## config.mk

```make
export PLATFORM = asap7
export DESIGN_NAME = fetch_unit
export DESIGN_NICKNAME = d
export VERILOG_FILES = /design/src/rtl/cpu_types_pkg.sv /design/src/rtl/if_id_latch.sv /design/src/rtl/fetch_unit.sv
export SDC_FILE = /design/constraint.sdc
export NUM_CORES = 1
export LEC_CHECK = 0
export ABC_AREA = 1
export BUFFER_PORTS_ARGS = -buffer_cell BUFx2_ASAP7_75t_R
export CAP_MARGIN = 30
export CORE_MARGIN = 1.5
export CORE_UTILIZATION = 30
export CORNER = TC
export DETAILED_ROUTE_END_ITERATION = 7
export GPL_ROUTABILITY_DRIVEN = 0
export PLACE_DENSITY = 0.55
export SETUP_SLACK_MARGIN = 10.0
export SYNTH_ARGS = -nofsm -noshare
export SYNTH_HDL_FRONTEND = slang
export SYNTH_SLANG_ARGS = --single-unit
```

## constraint.sdc

```tcl
# times in ps, capacitances in fF
create_clock -name CLK -period 310 [get_ports CLK]
set_clock_uncertainty 5 [all_clocks]
set_input_delay 62 -clock CLK [delete_from_list [all_inputs] [get_ports CLK]]
set_output_delay 62 -clock CLK [all_outputs]
set_load 10 [all_outputs]
```

## src/rtl/cpu_types_pkg.sv

```systemverilog
// cpu_types_pkg: shared datapath types and constants.
//   word_t        - 32-bit machine word
//   fetch_state_t - fetch stage controller states
//   NOP           - bubble instruction; the control unit suppresses RegWr for it
package cpu_types_pkg;

   localparam int unsigned WORD_W = 32;

   typedef logic [WORD_W-1:0] word_t;

   typedef enum logic [1:0] {
      FETCH  = 2'd0,
      HOLD   = 2'd1,
      HALTED = 2'd2
   } fetch_state_t;

   localparam word_t NOP = 32'h0000_0000;

   // Sequential next PC; wraps modulo 2^32 with no flag.
   function automatic word_t pc_plus4(input word_t pc);
      return pc + 32'd4;
   endfunction

endpackage

```

## src/rtl/if_id_latch.sv

```systemverilog
// if_id_latch: IF/ID pipeline register between fetch and decode.
// Ports:
//   CLK, nRST  - clock, asynchronous active-low reset
//   load       - capture instr_in/npc_in as a valid instruction
//   flush      - load a bubble (NOP, valid 0); wins over load
//   instr_in   - instruction word to capture
//   npc_in     - PC+4 of instr_in
//   instr_out  - registered instruction
//   npc_out    - registered PC+4
//   valid_out  - instr_out is a real fetched instruction
// With neither load nor flush the latch holds.
module if_id_latch
   import cpu_types_pkg::*;
(
   input  logic  CLK,
   input  logic  nRST,
   input  logic  load,
   input  logic  flush,
   input  word_t instr_in,
   input  word_t npc_in,
   output word_t instr_out,
   output word_t npc_out,
   output logic  valid_out
);

   word_t instr_q, instr_d;
   word_t npc_q, npc_d;
   logic  valid_q, valid_d;

   always_comb begin
      instr_d = instr_q;
      npc_d   = npc_q;
      valid_d = valid_q;
      if (flush) begin
         instr_d = NOP;
         npc_d   = '0;
         valid_d = 1'b0;
      end else if (load) begin
         instr_d = instr_in;
         npc_d   = npc_in;
         valid_d = 1'b1;
      end
   end

   always_ff @(posedge CLK or negedge nRST) begin
      if (!nRST) begin
         instr_q <= NOP;
         npc_q   <= '0;
         valid_q <= 1'b0;
      end else begin
         instr_q <= instr_d;
         npc_q   <= npc_d;
         valid_q <= valid_d;
      end
   end

   assign instr_out = instr_q;
   assign npc_out   = npc_q;
   assign valid_out = valid_q;

endmodule

```

## src/rtl/fetch_unit.sv

```systemverilog
// fetch_unit: instruction-fetch stage. Owns the PC, issues I-cache reads and
// feeds the IF/ID latch; handles redirects, hazard stalls and HALT.
// Parameters:
//   PC_INIT     - PC loaded on reset
// Ports:
//   CLK, nRST   - clock, asynchronous active-low reset
//   ihit        - I-cache returned imemload for imemaddr this cycle
//   imemload    - instruction word from I-cache
//   iREN        - instruction read enable (FETCH state only)
//   imemaddr    - fetch address, always the current PC
//   stall       - hold IF/ID, no PC advance
//   redirect    - taken branch/jump resolved downstream
//   redirect_pc - redirect target, low two bits forced to zero
//   halt        - decode has seen HALT; sticky until reset
//   instr_out   - IF/ID instruction
//   npc_out     - IF/ID PC+4 of instr_out
//   valid_out   - instr_out is a real fetched instruction
// Priority: halt > redirect > stall > ihit.
module fetch_unit
   import cpu_types_pkg::*;
#(
   parameter word_t PC_INIT = 32'h0000_0000
) (
   input  logic  CLK,
   input  logic  nRST,
   input  logic  ihit,
   input  word_t imemload,
   output logic  iREN,
   output word_t imemaddr,
   input  logic  stall,
   input  logic  redirect,
   input  word_t redirect_pc,
   input  logic  halt,
   output word_t instr_out,
   output word_t npc_out,
   output logic  valid_out
);

   fetch_state_t state_q, state_d;
   word_t        pc_q, pc_d;
   word_t        hold_instr_q, hold_instr_d;

   logic  latch_load;
   logic  latch_flush;
   word_t latch_instr;
   word_t latch_npc;

   word_t pc_next;
   word_t target;

   // Targets are word aligned; the low bits of redirect_pc carry no meaning.
   logic unused_redirect_lsbs;
   assign unused_redirect_lsbs = ^redirect_pc[1:0];

   assign pc_next = pc_plus4(pc_q);
   assign target  = {redirect_pc[31:2], 2'b00};

   always_comb begin
      state_d      = state_q;
      pc_d         = pc_q;
      hold_instr_d = hold_instr_q;
      latch_load   = 1'b0;
      latch_flush  = 1'b0;
      latch_instr  = imemload;
      latch_npc    = pc_next;

      if (halt) begin
         state_d     = HALTED;
         latch_flush = 1'b1;
      end else begin
         unique case (state_q)
            FETCH: begin
               if (redirect) begin
                  pc_d         = target;
                  hold_instr_d = NOP;
                  latch_flush  = 1'b1;
               end else if (stall) begin
                  // A word that lands during a stall is parked so the cache
                  // request is not repeated once the stall clears.
                  if (ihit) begin
                     hold_instr_d = imemload;
                     pc_d         = pc_next;
                     state_d      = HOLD;
                  end
               end else if (ihit) begin
                  latch_load = 1'b1;
                  pc_d       = pc_next;
               end else begin
                  latch_flush = 1'b1;
               end
            end
            HOLD: begin
               if (redirect) begin
                  pc_d         = target;
                  hold_instr_d = NOP;
                  latch_flush  = 1'b1;
                  state_d      = FETCH;
               end else if (!stall) begin
                  // pc already advanced past the parked word.
                  latch_load  = 1'b1;
                  latch_instr = hold_instr_q;
                  latch_npc   = pc_q;
                  state_d     = FETCH;
               end
            end
            HALTED: begin
               state_d = HALTED;
            end
            default: begin
               state_d = FETCH;
            end
         endcase
      end
   end

   always_ff @(posedge CLK or negedge nRST) begin
      if (!nRST) begin
         state_q      <= FETCH;
         pc_q         <= PC_INIT;
         hold_instr_q <= NOP;
      end else begin
         state_q      <= state_d;
         pc_q         <= pc_d;
         hold_instr_q <= hold_instr_d;
      end
   end

   assign iREN     = (state_q == FETCH);
   assign imemaddr = pc_q;

   if_id_latch u_if_id_latch (
      .CLK       (CLK),
      .nRST      (nRST),
      .load      (latch_load),
      .flush     (latch_flush),
      .instr_in  (latch_instr),
      .npc_in    (latch_npc),
      .instr_out (instr_out),
      .npc_out   (npc_out),
      .valid_out (valid_out)
   );

endmodule

```

## asap7_excerpts/config.mk

```make
# Excerpt of asap7/config.mk
# The design's config.mk overrides what is set with ?=.
export DONT_USE_CELLS          = *x1p*_ASAP7* *xp*_ASAP7*
export DONT_USE_CELLS          += SDF* ICG*
export PLACE_DENSITY ?= 0.60
export MIN_ROUTING_LAYER       ?= M2
export MIN_CLK_ROUTING_LAYER   ?= M4
export MAX_ROUTING_LAYER       ?= M7
```

## asap7_excerpts/tech.lef

```lef
# Excerpt of asap7/lef/asap7_tech_1x_201209.lef
LAYER M2
  TYPE ROUTING ;
  DIRECTION HORIZONTAL ;
  WIDTH 0.018 ;
  PITCH 0.045 0.036 ;
END M2
LAYER M3
  TYPE ROUTING ;
  DIRECTION VERTICAL ;
  PITCH 0.036 ;
  WIDTH 0.018 ;
END M3
LAYER M4
  TYPE ROUTING ;
  DIRECTION HORIZONTAL ;
  PITCH 0.048 ;
  WIDTH 0.024 ;
END M4
LAYER M5
  TYPE ROUTING ;
  DIRECTION VERTICAL ;
  PITCH 0.048 ;
  WIDTH 0.024 ;
END M5
LAYER M6
  TYPE ROUTING ;
  DIRECTION HORIZONTAL ;
  PITCH 0.064 ;
  WIDTH 0.032 ;
END M6
LAYER M7
  TYPE ROUTING ;
  DIRECTION VERTICAL ;
  PITCH 0.064 ;
  WIDTH 0.032 ;
  TYPE ROUTING ;
  DIRECTION VERTICAL ;
END M7
# Excerpt of asap7/lef/asap7sc7p5t_28_R_1x_220121a.lef
SITE asap7sc7p5t
  CLASS CORE ;
  SIZE 0.054 BY 0.270 ;
END asap7sc7p5t
```

## asap7_excerpts/setRC.tcl

```tcl
# Excerpt of asap7/setRC.tcl
# Resistance in kohm and capacitance in fF, per um of wire. Final timing uses extracted values instead.
set_layer_rc -layer M2 -resistance 4.62311E-02 -capacitance 1.84542E-01
set_layer_rc -layer M3 -resistance 3.63251E-02 -capacitance 1.53955E-01
set_layer_rc -layer M4 -resistance 2.03083E-02 -capacitance 1.89434E-01
set_layer_rc -layer M5 -resistance 1.93005E-02 -capacitance 1.71593E-01
set_layer_rc -layer M6 -resistance 1.18619E-02 -capacitance 1.76146E-01
set_layer_rc -layer M7 -resistance 1.25311E-02 -capacitance 1.47030E-01
set_wire_rc -signal -resistance 3.23151E-02 -capacitance 1.73323E-01
set_wire_rc -clock -resistance 5.13971E-02 -capacitance 1.44549E-01
```

## asap7_excerpts/cells.lib

```liberty
/* Excerpt of the cell library that the flow read, with its values unchanged. It holds, for a
   selection of cell families, the type with the most instances after synthesis (run 1). It also
   covers part of the worst setup path after layout (run 1). Delay tables are given for some arcs of
   that path, cut to the rows and columns near its slews and loads. All files have the units and
   conditions of the first. Everything else is left out. */
/* asap7/lib/NLDM/asap7sc7p5t_AO_RVT_TT_nldm_211120.lib.gz */
library (asap7sc7p5t_AO_RVT_TT_nldm_211120) {
  delay_model : table_lookup;
  capacitive_load_unit (1,ff);
  leakage_power_unit : "1pW";
  time_unit : "1ps";
  voltage_unit : "1V";
  nom_temperature : 25;
  nom_voltage : 0.7;
  operating_conditions (PVT_0P7V_25C) {
    process : 1;
    temperature : 25;
    voltage : 0.7;
  }
  cell (AO21x1_ASAP7_75t_R) {
    area : 0.08748;
    leakage_power () {
      value : 121.333;
    }
    pin (Y) {
      direction : output;
      function : "(A1 * A2) + (B)";
    }
    pin (A1) {
      direction : input;
      capacitance : 0.556025;
    }
    pin (A2) {
      direction : input;
      capacitance : 0.57002;
    }
    pin (B) {
      direction : input;
      capacitance : 0.570737;
    }
  }
}
/* asap7/lib/NLDM/asap7sc7p5t_INVBUF_RVT_TT_nldm_220122.lib.gz */
library (asap7sc7p5t_INVBUF_RVT_TT_nldm_211120) {
  lu_table_template (delay_template_7x7_x1) {
    variable_1 : input_net_transition;
    variable_2 : total_output_net_capacitance;
  }
  cell (BUFx3_ASAP7_75t_R) {
    area : 0.08748;
    pin (Y) {
      direction : output;
      function : "A";
      timing () {
        related_pin : "A";
        timing_sense : positive_unate;
        timing_type : combinational;
        cell_fall (delay_template_7x7_x1) {
          index_1 ("40, 80, 160");
          index_2 ("1.44, 2.88, 5.76");
          values ( \
            "28.2286, 30.5576, 34.4179", \
            "36.802, 39.3076, 43.3931", \
            "48.5232, 51.374, 55.7983" \
          );
        }
      }
    }
    pin (A) {
      direction : input;
      capacitance : 0.62959;
    }
  }
  cell (INVx1_ASAP7_75t_R) {
    area : 0.04374;
    leakage_power () {
      value : 51.1588;
    }
    pin (Y) {
      direction : output;
      function : "!A";
    }
    pin (A) {
      direction : input;
      capacitance : 0.619928;
    }
  }
  cell (INVx2_ASAP7_75t_R) {
    area : 0.05832;
    pin (Y) {
      direction : output;
      function : "!A";
      timing () {
        related_pin : "A";
        timing_sense : negative_unate;
        timing_type : combinational;
        cell_rise (delay_template_7x7_x1) {
          index_1 ("5, 10, 20");
          index_2 ("1.44, 2.88");
          values ( \
            "6.49347, 9.41474", \
            "8.27935, 11.1874", \
            "11.0707, 14.8192" \
          );
        }
      }
    }
    pin (A) {
      direction : input;
      capacitance : 1.19281;
    }
  }
}
/* asap7/lib/NLDM/asap7sc7p5t_OA_RVT_TT_nldm_211120.lib.gz */
library (asap7sc7p5t_OA_RVT_TT_nldm_211120) {
  lu_table_template (delay_template_7x7_x1) {
    variable_1 : input_net_transition;
    variable_2 : total_output_net_capacitance;
  }
  cell (OAI21x1_ASAP7_75t_R) {
    area : 0.11664;
    leakage_power () {
      value : 140.085;
    }
    pin (Y) {
      direction : output;
      function : "(!A1 * !A2) + (!B)";
      timing () {
        related_pin : "A1";
        timing_sense : negative_unate;
        timing_type : combinational;
        cell_rise (delay_template_7x7_x1) {
          index_1 ("5, 10, 20, 40");
          index_2 ("0.72, 1.44");
          values ( \
            "10.3316, 13.1814", \
            "11.8486, 14.727", \
            "14.9952, 18.023", \
            "19.4931, 23.4895" \
          );
        }
      }
    }
    pin (A1) {
      direction : input;
      capacitance : 1.1124;
    }
    pin (A2) {
      direction : input;
      capacitance : 0.952497;
    }
    pin (B) {
      direction : input;
      capacitance : 1.25069;
    }
  }
}
/* asap7/lib/NLDM/asap7sc7p5t_SEQ_RVT_TT_nldm_220123.lib */
library (asap7sc7p5t_SEQ_RVT_TT_nldm_220123) {
  cell (DFFASRHQNx1_ASAP7_75t_R) {
    area : 0.37908;
    leakage_power () {
      value : 288.555;
    }
    pin (QN) {
      direction : output;
      function : "IQN";
    }
    pin (CLK) {
      direction : input;
      capacitance : 0.462899;
    }
    pin (D) {
      direction : input;
      capacitance : 0.561679;
    }
    pin (RESETN) {
      direction : input;
      capacitance : 0.73979;
    }
    pin (SETN) {
      direction : input;
      capacitance : 1.07945;
    }
    ff (IQN,IQNN) {
      clear : "!SETN";
      clocked_on : "CLK";
      next_state : "!D";
      preset : "!RESETN";
    }
  }
}
/* asap7/lib/NLDM/asap7sc7p5t_SIMPLE_RVT_TT_nldm_211120.lib.gz */
library (asap7sc7p5t_SIMPLE_RVT_TT_nldm_211120) {
  lu_table_template (delay_template_7x7_x1) {
    variable_1 : input_net_transition;
    variable_2 : total_output_net_capacitance;
  }
  cell (NAND2x1_ASAP7_75t_R) {
    area : 0.08748;
    pin (Y) {
      direction : output;
      function : "(!A) + (!B)";
      timing () {
        related_pin : "B";
        timing_sense : negative_unate;
        timing_type : combinational;
        cell_rise (delay_template_7x7_x1) {
          index_1 ("10, 20");
          index_2 ("0.72, 1.44");
          values ( \
            "10.162, 13.1686", \
            "13.3084, 16.7799" \
          );
        }
      }
    }
    pin (A) {
      direction : input;
      capacitance : 0.990183;
    }
    pin (B) {
      direction : input;
      capacitance : 0.990331;
    }
  }
  cell (NOR2x1_ASAP7_75t_R) {
    area : 0.08748;
    leakage_power () {
      value : 82.0628;
    }
    pin (Y) {
      direction : output;
      function : "(!A * !B)";
    }
    pin (A) {
      direction : input;
      capacitance : 1.00136;
    }
    pin (B) {
      direction : input;
      capacitance : 1.01718;
    }
  }
}
```

# --- Use of the excerpt's cells after synthesis (run 1) ---
synth_cell_usage:
  columns: ["cell_type", "count", "area_um2"]
  rows:
  - ["INVx1", 150, 6.561]
  - ["DFFASRHQNx1", 127, 48.143]
  - ["AO21x1", 101, 8.835]
  - ["NOR2x1", 71, 6.211]
  - ["OAI21x1", 63, 7.348]
  - ["NAND2x1", 62, 5.424]
  - ["BUFx3", 7, 0.612]
  - ["INVx2", 2, 0.117]
  - ["other types (30)", 243, 27.542]
  - ["all cells", 826, 110.793]

# --- Slew, load and delay along the final worst setup path (run 1) ---
# Extracted parasitics: loads include the wires, and delays are computed at the effective capacitance, not at the whole load.
layout_path_start:
  kind: "register -> register"
  launch_clock_arrival_ps: 84.5
layout_arcs:
  columns: ["cell_type", "pins", "edge_in_out", "wire_delay_in_ps", "input_transition_ps", "fanout", "load_fF", "arc_delay_ps", "t_out_ps"]
  rows:
  - ["DFFASRHQNx1", "CLK to QN", "rise to fall", 0.0, 14.8, 3, 3.50, 73.3, 157.8]
  - ["BUFx3", "A to Y", "fall to fall", 0.2, 43.2, 3, 2.26, 30.2, 188.2]
  - ["NAND2x1", "B to Y", "fall to rise", 0.2, 11.2, 2, 1.24, 12.7, 201.1]
  - ["AND2x2", "B to Y", "rise to rise", 0.1, 18.7, 1, 0.65, 21.7, 222.9]
  - ["INVx1", "A to Y", "rise to fall", 0.0, 8.4, 1, 0.65, 6.9, 229.9]
  - ["AO21x2", "B to Y", "fall to fall", 0.0, 6.9, 2, 3.28, 30.0, 259.9]
  - ["INVx2", "A to Y", "fall to rise", 0.2, 17.9, 1, 2.01, 11.8, 272.0]
  - ["NAND2x2", "A to Y", "rise to fall", 0.2, 13.7, 3, 5.86, 15.9, 288.1]
  - ["BUFx12f", "A to Y", "fall to fall", 0.5, 24.9, 20, 18.61, 25.0, 313.6]
  - ["AO21x1", "B to Y", "fall to fall", 7.4, 29.6, 1, 1.22, 28.8, 349.7]
  - ["OAI21x1", "A1 to Y", "fall to rise", 0.1, 15.0, 1, 0.80, 13.7, 363.6]
layout_path_end:
  t_arrival_ps: 363.7
  required_ps: 369.9
  path_slack_ps: 6.3

==> impl_metrics.ini, run 1 <==
[hold_path]
worstHoldPathType = primary input to register

[floorplanning]
core_sq_um = 362
io_pins = 168
num_rows = 70
dieArea_sq_um = 494
die_h_um = 22.2
die_w_um = 22.2
start_util_pct = 30.6

[layout]
multi_input_area_sq_um = 51.6
layout_common_cells = 162 x BUFx2, 136 x INVx1, 127 x DFFASRHQNx1, 127 x TIEHIx1, 99 x AO21x1
drive_gt1_share_pct = 34.9
syn_to_final_growth_pct = 31.3
layout_commonest_cell = BUFx2
finalNetCount = 1265
fillers = 1890
regArea_sq_um = 48.1
antenna_cells = 0

[setup_path]
cp_max_fo = 20
startpoint_type = register
cpPeakStageDelay_ps = 73
cp.arrival_ps = 364
endpoint_kind = register
crit_chain = BUFx3 -> NAND2x1 -> AND2x2 -> INVx1 -> AO21x2 -> INVx2 -> NAND2x2 -> BUFx12f -> AO21x1 -> OAI21x1
path_class = register to register
required_ps = 370
crit_path_top_delay_cell = DFFASRHQNx1
r2r_slack_ps = 6

[sta]
fin_crit_ps = 304
period_share_pct = 98.0
drv_slew = 0
finalSetupViolCount = 0
rsz0062_at_grt = yes
max_freq_mhz = 3290
hold_viol_final = 0
setup_ws_ps = 6.28
relSlewSlack_pct = 54.6
tightest_slew_ps = 145
holdWs_ps = 5.54

[drt]
ant_nets = 0
drtIter0Drc = 153
routedWlPerCell_um = 2.20
dr_total_vias = 8521
via_per_inst = 6.33
drc_errors = 0
wl_um = 2960
drt_first_pass_iters = 4

[logic_synthesis]
netlist_instances = 826
syn_area_per_cell_sq_um = 0.134
synth_area_leader_cell = DFFASRHQNx1
yosysTopAreaCellShare_pct = 43.5
yosys_warnings = 1
ys_types = 38
synth_area_leaders = DFFASRHQNx1 43%, AO21x1 8.0%, OAI21x1 6.6%, INVx1 5.9%, NOR2x1 5.6%
ys_seq_area_share_pct = 43.5
synth-seq-cells = 127
syn-cell-area_sq_um = 111

[power_and_ir_drop]
p_switching_mw = 0.460
cellLeakagePower_nw = 121
power_frac_comb_pct = 28.8
seqPwrFrac_pct = 30.4
swShare_pct = 38.4
clockPowerShare_pct = 40.8
vdd_drop_max_mv = 2.84
p_int_mw = 0.737
total_power_mw = 1.20
power_density_nw_per_um2 = 8230

[global_routing]
grt_pass1_wl_um = 4420
grt_pass1_vias = 7934
grt_overflow_total = 0
grt_max_degree = 51
grtUsageTotal_pct = 7.29

[place]
hpwl_um = 2170
portBuffers = 161
pre_cts_ws_ps = 2.75

[clock_network]
numCtsBuffers = 17
clock_latency_ps = 86
cts.sinks = 127
cts_buffer_depth = 2
htree_levels = 4
clkTransAtPathRegs_ps = 16
root_buffer = BUFx4
cts_tree = built

[outcome]
status = completed

[flow_run]
max_cap_violations = 0
-- cells in the mapped netlist --
| cell type | instances |
|---|---|
| AO22x2 | 37 |
| AND2x4 | 1 |
| NAND2x2 | 5 |
| OAI22x1 | 4 |
| OR3x2 | 1 |
| OR2x2 | 1 |
| AOI21x1 | 35 |
| BUFx6f | 4 |
| BUFx12f | 2 |
| AND4x1 | 1 |
| TIEHIx1 | 1 |
| OAI21x1 | 63 |
| NOR3x1 | 5 |
| INVx2 | 2 |
| AO22x1 | 3 |
| XOR2x2 | 7 |
| AO21x2 | 8 |
| NAND2x1 | 62 |
| OR4x1 | 1 |
| BUFx3 | 7 |
| AND2x2 | 12 |
| AO32x1 | 1 |
| BUFx4 | 1 |
| INVx1 | 150 |
| NOR2x2 | 4 |
| NOR2x1 | 71 |
| BUFx2 | 35 |
| AND3x1 | 37 |
| OA21x2 | 14 |
| OA22x2 | 3 |
| TIELOx1 | 1 |
| DFFASRHQNx1 | 127 |
| AO21x1 | 101 |
| OA211x2 | 2 |
| NAND3x1 | 8 |
| AOI22x1 | 2 |
| INVx3 | 3 |
| OR3x1 | 4 |
-- sequential cells by signal, summed over array words and instances (netlist names) --
| signal | flops |
|---|---|
| hold_instr_q | 32 |
| imemaddr | 30 |
| state_q | 2 |
| u_if_id_latch.instr_out | 32 |
| u_if_id_latch.npc_out | 30 |
| u_if_id_latch.valid_out | 1 |
-- metrics by stage --
| stage | util [%] | std cells | TNS (ps) | area (sq um) |
|---|---|---|---|---|
| finish | 40.1 | 1347 | 0 | 145 |
| global route | 40.1 | 1347 | -0.921 | 145 |
| CTS | 39.3 | 1324 | 0 | 142 |
| detailed placement | 36.9 | 1252 | 0 | 134 |
| global placement | 36.9 | 1252 | 0 | 134 |
| floorplan | - | 955 | 0 | 117 |
-- kinds of logic after synthesis --
| kind of cell | share of synthesized area, % |
|---|---|
| AND/OR/NAND/NOR | 18.2 |
| buffers and inverters | 10.2 |
| XOR/XNOR | 1.01 |
| flip-flops | 43.5 |
| other | 0.0790 |
| AO/OA/AOI/OAI | 27.0 |
-- power by group through the flow --
stage | combinational [mW] | sequential [mW] | clock, mW
detailed placement | 0.297 | 0.380 | 0
CTS | 0.329 | 0.366 | 0.497
global route | 0.361 | 0.366 | 0.512
global placement | 0.296 | 0.380 | 0
floorplan | 0.215 | 0.380 | 0
finish | 0.345 | 0.364 | 0.488
-- per-layer routing --
metal / up-vias / part of all wire [%] / wire length, um / global-route usage, %
M7: - / 0 / 0 / 0
M6: 0 / 0 / 0 / 0
M5: 0 / 3.0 / 90 / 1.90
M4: 80 / 11 / 324 / 3.37
M3: 437 / 47 / 1390 / 14.2
M2: 4730 / 39 / 1150 / 16.3
M1: 3274 / - / - / -
-- area by class of cell --
type / count / share of cell area (%)
clock buffers: 19 / 2.56
clock inverters: 12 / 0.732
inverters: 155 / 4.93
multi-input cells: 493 / 35.5
flip-flops and latches: 127 / 33.1
well taps: 140 / 2.81
tie cells: 131 / 3.94
repair buffers: 270 / 16.5
-- worst max-delay path: cells and delay by family, from the launching register on --
family	cells	cell delay [ps]
AOI/OAI and AO/OA	3	73
and+or+nand+nor	3	50
buffers and inverters	4	74
DFF	1	73
-- final timing paths --
path / cells past startpoint / to / startpoint
worst max register to register: 10 / u_if_id_latch.npc_out[27] / state_q[1]
worst min-delay path: 3 / hold_instr_q[3] / imemload[3]
worst min register to register: 1 / u_if_id_latch.npc_out[4] / u_if_id_latch.npc_out[4]
worst max-delay path: 10 / u_if_id_latch.npc_out[27] / state_q[1]
max in group asynchronous: 3 / u_if_id_latch.npc_out[18] / nRST
min in group asynchronous: 2 / u_if_id_latch.instr_out[25] / nRST
-- timing repair --
action | CTS | global route
pin swaps | 3 | 20
endpoints found under the hold margin | 53 | 5
hold buffers | 20 | 5
setup buffers | 20 | 17
gates resized for setup | 36 | 33
endpoints found under the setup margin | 75 | 78
gates cloned | 1 | 1
Power figures use the tool's default switching activity.
==> inputs of run 2 (changes only) <==
- ABC_AREA: 1 -> 0
- BUFFER_PORTS_ARGS: -buffer_cell BUFx2_ASAP7_75t_R -> not set
- DONT_BUFFER_PORTS: not set -> 1
- PLACE_DENSITY: 0.55 -> 0.51
==> run 2 against run 1 <==
Against the previous run: sequential share of layout area is 4.2 points higher; global-route usage is 0.59 points higher; critical path type unchanged; via count is 1.3% lower; register-to-register slack worse by 35 ps; die area is 6.0% lower; sequential power is 11% lower; critical endpoint is now u_if_id_latch.npc_out[18]; sequential cell count stayed put; largest cell class is now flip-flops and latches; total power is 11% lower; synthesized cell count is 7.7% lower; the flow now finishes with violations (negative setup slack); non-clock buffer count is 107 lower.
==> impl_metrics.ini, run 2 <==
[place]
portBuffers = 0
hpwl_um = 2060
placed_area_sq_um = 116
dp_cells = 1038
pre_cts_ws_ps = -28.0

[logic_synthesis]
synth_ff_type = DFFASRHQNx1
syn_area_per_cell_sq_um = 0.135
yosys_warnings = 1
synthArstFlopShare_pct = 100
yosysMostFrequentCell = INVx1
ys_top_cells_by_count = 141 x INVx1, 127 x DFFASRHQNx1, 104 x AO21x1, 59 x BUFx2, 55 x AO32x1
netlist_instances = 762
synth_area_leaders = DFFASRHQNx1 47%, AO21x1 8.8%, AO32x1 6.2%, INVx1 6.0%, BUFx2 4.2%
ys_types = 38
synth-seq-cells = 127
ys_seq_area_share_pct = 46.7
synth_area_leader_cell = DFFASRHQNx1
syn-cell-area_sq_um = 103
yosysTopAreaCellShare_pct = 46.7

[floorplanning]
die_h_um = 21.5
die_w_um = 21.5
num_rows = 68
core_sq_um = 340
start_util_pct = 30.3
io_pins = 168
dieArea_sq_um = 464

[outcome]
violations = negative setup slack
status = finished with violations

[clock_network]
root_buffer = BUFx4
htree_levels = 4
cts_buffer_depth = 2
clock_latency_ps = 87
clkTransAtPathRegs_ps = 16
numCtsBuffers = 17
cts_tree = built
cts.sinks = 127

[global_routing]
grt_overflow_total = 0
grt_max_degree = 128
grtUsageTotal_pct = 7.87
grt_pass1_vias = 7474
grt_pass1_wl_um = 4490

[setup_path]
cp.arrival_ps = 413
crit_path_frequent_cell = BUFx6f
worstRegToRegCells = 7
crit_chain = OR5x1 -> OR4x1 -> BUFx6f -> BUFx6f -> OR3x1 -> XNOR2x1 -> AO32x1
required_ps = 384
startpoint_type = register
crit_path_top_delay_cell = DFFASRHQNx1
worst-path-buf-inv = 2
cp.depth = 7
cp_max_fo = 7
endpoint_kind = register
cpPeakStageDelay_ps = 77
cp_top_family = simple AND/OR/NAND/NOR gates
path_class = register to register

[sta]
max_freq_mhz = 2950
relSlewSlack_pct = 27.3
drv_slew = 0
hold_viol_final = 0
tightest_slew_ps = 233
fin_crit_ps = 339
period_share_pct = 109
setup_ws_ps = -28.8
rsz0062_at_grt = yes
finalSetupViolCount = 38

[layout]
layout_common_cells = 127 x DFFASRHQNx1, 127 x TIEHIx1, 119 x INVx1, 104 x AO21x1, 77 x BUFx2
antenna_cells = 0
finalNetCount = 1078
fin_cells = 1157
fin_area_sq_um = 129
drive_gt1_share_pct = 31.0
syn_to_final_growth_pct = 25.2

[power_and_ir_drop]
power_density_nw_per_um2 = 8220
cellLeakagePower_nw = 103
vdd_drop_max_mv = 3.58

[drt]
drt_first_pass_iters = 4
drtIter0Drc = 163
drc_errors = 0
routedWlPerCell_um = 2.65
wl_um = 3070
dr_total_vias = 8414
ant_nets = 0
via_per_inst = 7.27

[hold_path]
worstHoldPathType = primary input to register
min_path_cells = 3

[flow_run]
max_cap_violations = 0
run 2: cell count changes in the layout (fill, tap and decap cells not counted), sizes merged, moves of 24 or more:
| cell | before | now |
|---|---|---|
| AOI21 | 35 | 4 |
| INV | 167 | 143 |
| OAI21 | 63 | 17 |
| AND2 | 13 | 43 |
| BUF | 289 | 193 |
| NOR2 | 75 | 12 |
| AO32 | 1 | 55 |
| NAND2 | 67 | 5 |
run 2: final cells by class:
cell class | count | area, sq um
multi-input cells | 427 | 44.3
inverters | 141 | 6.49
clock buffers | 30 | 5.32
repair buffers | 163 | 15.1
well taps | 136 | 3.97
flip-flops and latches | 127 | 48.1
fillers | 1738 | 211
tie cells | 131 | 5.73
clock inverters | 2 | 0.146
run 2: per-layer routing:
| layer | wire, um | global-route usage (%) |
|---|---|---|
| M7 | 0 | 0 |
| M6 | 0 | 0 |
| M5 | 107 | 2.08 |
| M4 | 374 | 3.92 |
| M3 | 1450 | 15.4 |
| M2 | 1140 | 17.2 |
run 2: timing repair:
action,4_1_cts,5_1_grt
setup buffers,10,4
pin swaps,18,14
hold buffers,69,5
setup endpoints to repair,53,79
gates cloned,0,0
hold endpoints to repair,222,6
run 2: final timing paths:
check / start / endpoint / slack [ps]
max: imemaddr[3] / u_if_id_latch.npc_out[18] / -29
min: imemload[26] / hold_instr_q[26] / 5
max reg2reg: imemaddr[3] / u_if_id_latch.npc_out[18] / -29
min reg2reg: u_if_id_latch.npc_out[9] / u_if_id_latch.npc_out[9] / 52
max in group asynchronous: nRST / u_if_id_latch.npc_out[20] / 201
min in group asynchronous: nRST / hold_instr_q[21] / 14
run 2: kinds of logic after synthesis:
group,Yosys count,share of synthesized area (%)
buf+inv,206,10.8
xor+xnor,10,1.58
simple gates,176,15.7
flops,127,46.7
other cells,2,0.0848
compound gates,241,25.2
run 2: metrics by stage:
stage,hold WS (ps),utilization [%],setup TNS (ps),total power [mW]
2_1_floorplan,35.8,-,-156,0.462
3_3_place_gp,39.5,34.0,-441,0.493
3_5_place_dp,39.2,34.0,-425,0.493
4_1_cts,0.0186,37.6,-494,1.07
5_1_grt,0.0000902,38.0,-832,1.10
6_report,5.08,38.0,-603,1.06
run 2: power by group:
part           internal (mW)  switching (mW)  total [mW]
Clock                  0.344           0.198       0.542
Sequential             0.314         0.00896       0.323
Combinational         0.0681           0.129       0.197
run 2: tightest hold or removal path: stages:
cell,delay [ps]
BUFx2,16
AND3x1,14
AO21x1,17
==> inputs of run 3 (changes only) <==
- MAX_ROUTING_LAYER: not set -> M5
==> run 3 against run 2 <==
Against the previous run: the flow still finishes with violations (negative setup slack); sequential share of layout area rose by 0.20 points; combinational power barely moved; wire length fell by 2.2%; total power fell by 1.4%.
==> impl_metrics.ini, run 3 (synthesized netlist as in run 2, its figures left out) <==
[outcome]
status = finished with violations
violations = negative setup slack

[setup_path]
endpoint_kind = register
required_ps = 371
worstRegToRegCells = 7
cp.arrival_ps = 384
path_class = register to register
r2r_slack_ps = -13
startpoint_type = register
r2r-start = imemaddr[2]
r2r-end = imemaddr[19]
cp_max_fo = 10

[global_routing]
grt_pass1_wl_um = 4420
grt_overflow_total = 0
grtUsageTotal_pct = 10.1
grt_pass1_vias = 7298
grt_max_degree = 128

[sta]
drv_slew = 0
period_share_pct = 104
finalSetupTns_ps = -47.4
relSlewSlack_pct = 35.4
setup_ws_ps = -12.9
holdWs_ps = 5.97
max_freq_mhz = 3100
rsz0062_at_grt = yes
fin_crit_ps = 323
tightest_slew_ps = 207
finalSetupViolCount = 10
hold_viol_final = 0

[drt]
m2_length_um = 1170
ant_nets = 0
drtIter0Drc = 194
via_per_inst = 7.15
drt_first_pass_iters = 4
dr_wl_m4_um = 327
dr_wl_m3_um = 1390
dr_total_vias = 8283
wl_um = 3000
drc_errors = 0
routedWlPerCell_um = 2.59

[place]
portBuffers = 0
hpwl_um = 2060

[hold_path]
hold-path-endpoint = hold_instr_q[23]
min_path_cells = 3
worstHoldPathType = primary input to register
hp-start = imemload[23]

[floorplanning]
dieArea_sq_um = 464
core_sq_um = 340
die_h_um = 21.5
die_w_um = 21.5
io_pins = 168
num_rows = 68
start_util_pct = 30.3

[layout]
regArea_sq_um = 48.1
fin_util_pct = 37.8
syn_to_final_growth_pct = 24.6
drive_gt1_share_pct = 30.9
fillers = 1679
multi_input_area_sq_um = 44.1
finalNetCount = 1079
antenna_cells = 0
layout_common_cells = 127 x DFFASRHQNx1, 127 x TIEHIx1, 118 x INVx1, 104 x AO21x1, 81 x BUFx2

[clock_network]
cts.sinks = 127
htree_levels = 4
clkTransAtPathRegs_ps = 15
cts_tree = built
numCtsBuffers = 17
cts_buffer_depth = 2
root_buffer = BUFx4
clock_latency_ps = 86

[power_and_ir_drop]
vdd_drop_max_mv = 2.76
cellLeakagePower_nw = 102
power_density_nw_per_um2 = 8150

[flow_run]
max_cap_violations = 0
[run 3: per-layer routing]
layer / share of wire, % / up-vias / track usage (%)
M1: - / 2994 / -
M2: 39 / 4669 / 17.4
M3: 46 / 524 / 14.9
M4: 11 / 96 / 3.76
M5: 3.6 / 0 / 2.11
M6: 0 / 0 / -
M7: 0 / - / -
[run 3: cell type report]
cell class | instances | share of cell area, %
tap | 136 | 3.09
tie | 131 | 4.46
inverter | 141 | 5.06
sequential | 127 | 37.5
timing repair buffer | 164 | 11.5
clock buffer | 30 | 3.97
clock inverter | 2 | 0.113
multi-input combinational | 427 | 34.3
[run 3: metrics by stage]
step / power (mW) / setup WS [ps] / instances / instance area [sq um]
global placement: 0.492 / -28.1 / 1041 / 116
floorplan: 0.462 / -22.5 / 891 / 109
CTS: 1.05 / -14.1 / 1147 / 127
finish: 1.05 / -12.9 / 1158 / 128
detailed placement: 0.493 / -30.6 / 1041 / 116
global route: 1.08 / -19.7 / 1158 / 128
[run 3: worst max-delay path by stage]
stage                startpoint            to  cells after the start
finish              imemaddr[2]  imemaddr[19]                      7
global placement    imemaddr[3]  imemaddr[19]                      7
floorplan           imemaddr[5]  imemaddr[26]                      7
detailed placement  imemaddr[3]  imemaddr[19]                      7
global route        imemaddr[2]  imemaddr[19]                      7
CTS                 imemaddr[6]  imemaddr[19]                      7
[run 3: worst max-delay path, stage by stage, from the launching register on]
cell	delay [ps]
DFFASRHQNx1	61
OR5x1	64
OR4x1	43
BUFx6f	24
BUFx6f	22
OR5x1	51
OAI21x1	10
AO22x1	23
[run 3: where the power goes]
| group | switching [mW] | internal, mW | total [mW] |
|---|---|---|---|
| sequential | 0.00864 | 0.314 | 0.323 |
| clock | 0.197 | 0.330 | 0.527 |
| combinational | 0.129 | 0.0687 | 0.198 |
| total | 0.335 | 0.713 | 1.05 |
[run 3: timing repair]
action,CTS,global route
endpoints found under the setup margin,53,73
pin swaps,14,14
setup buffers,6,4
hold buffers,68,7
endpoints found under the hold margin,222,7
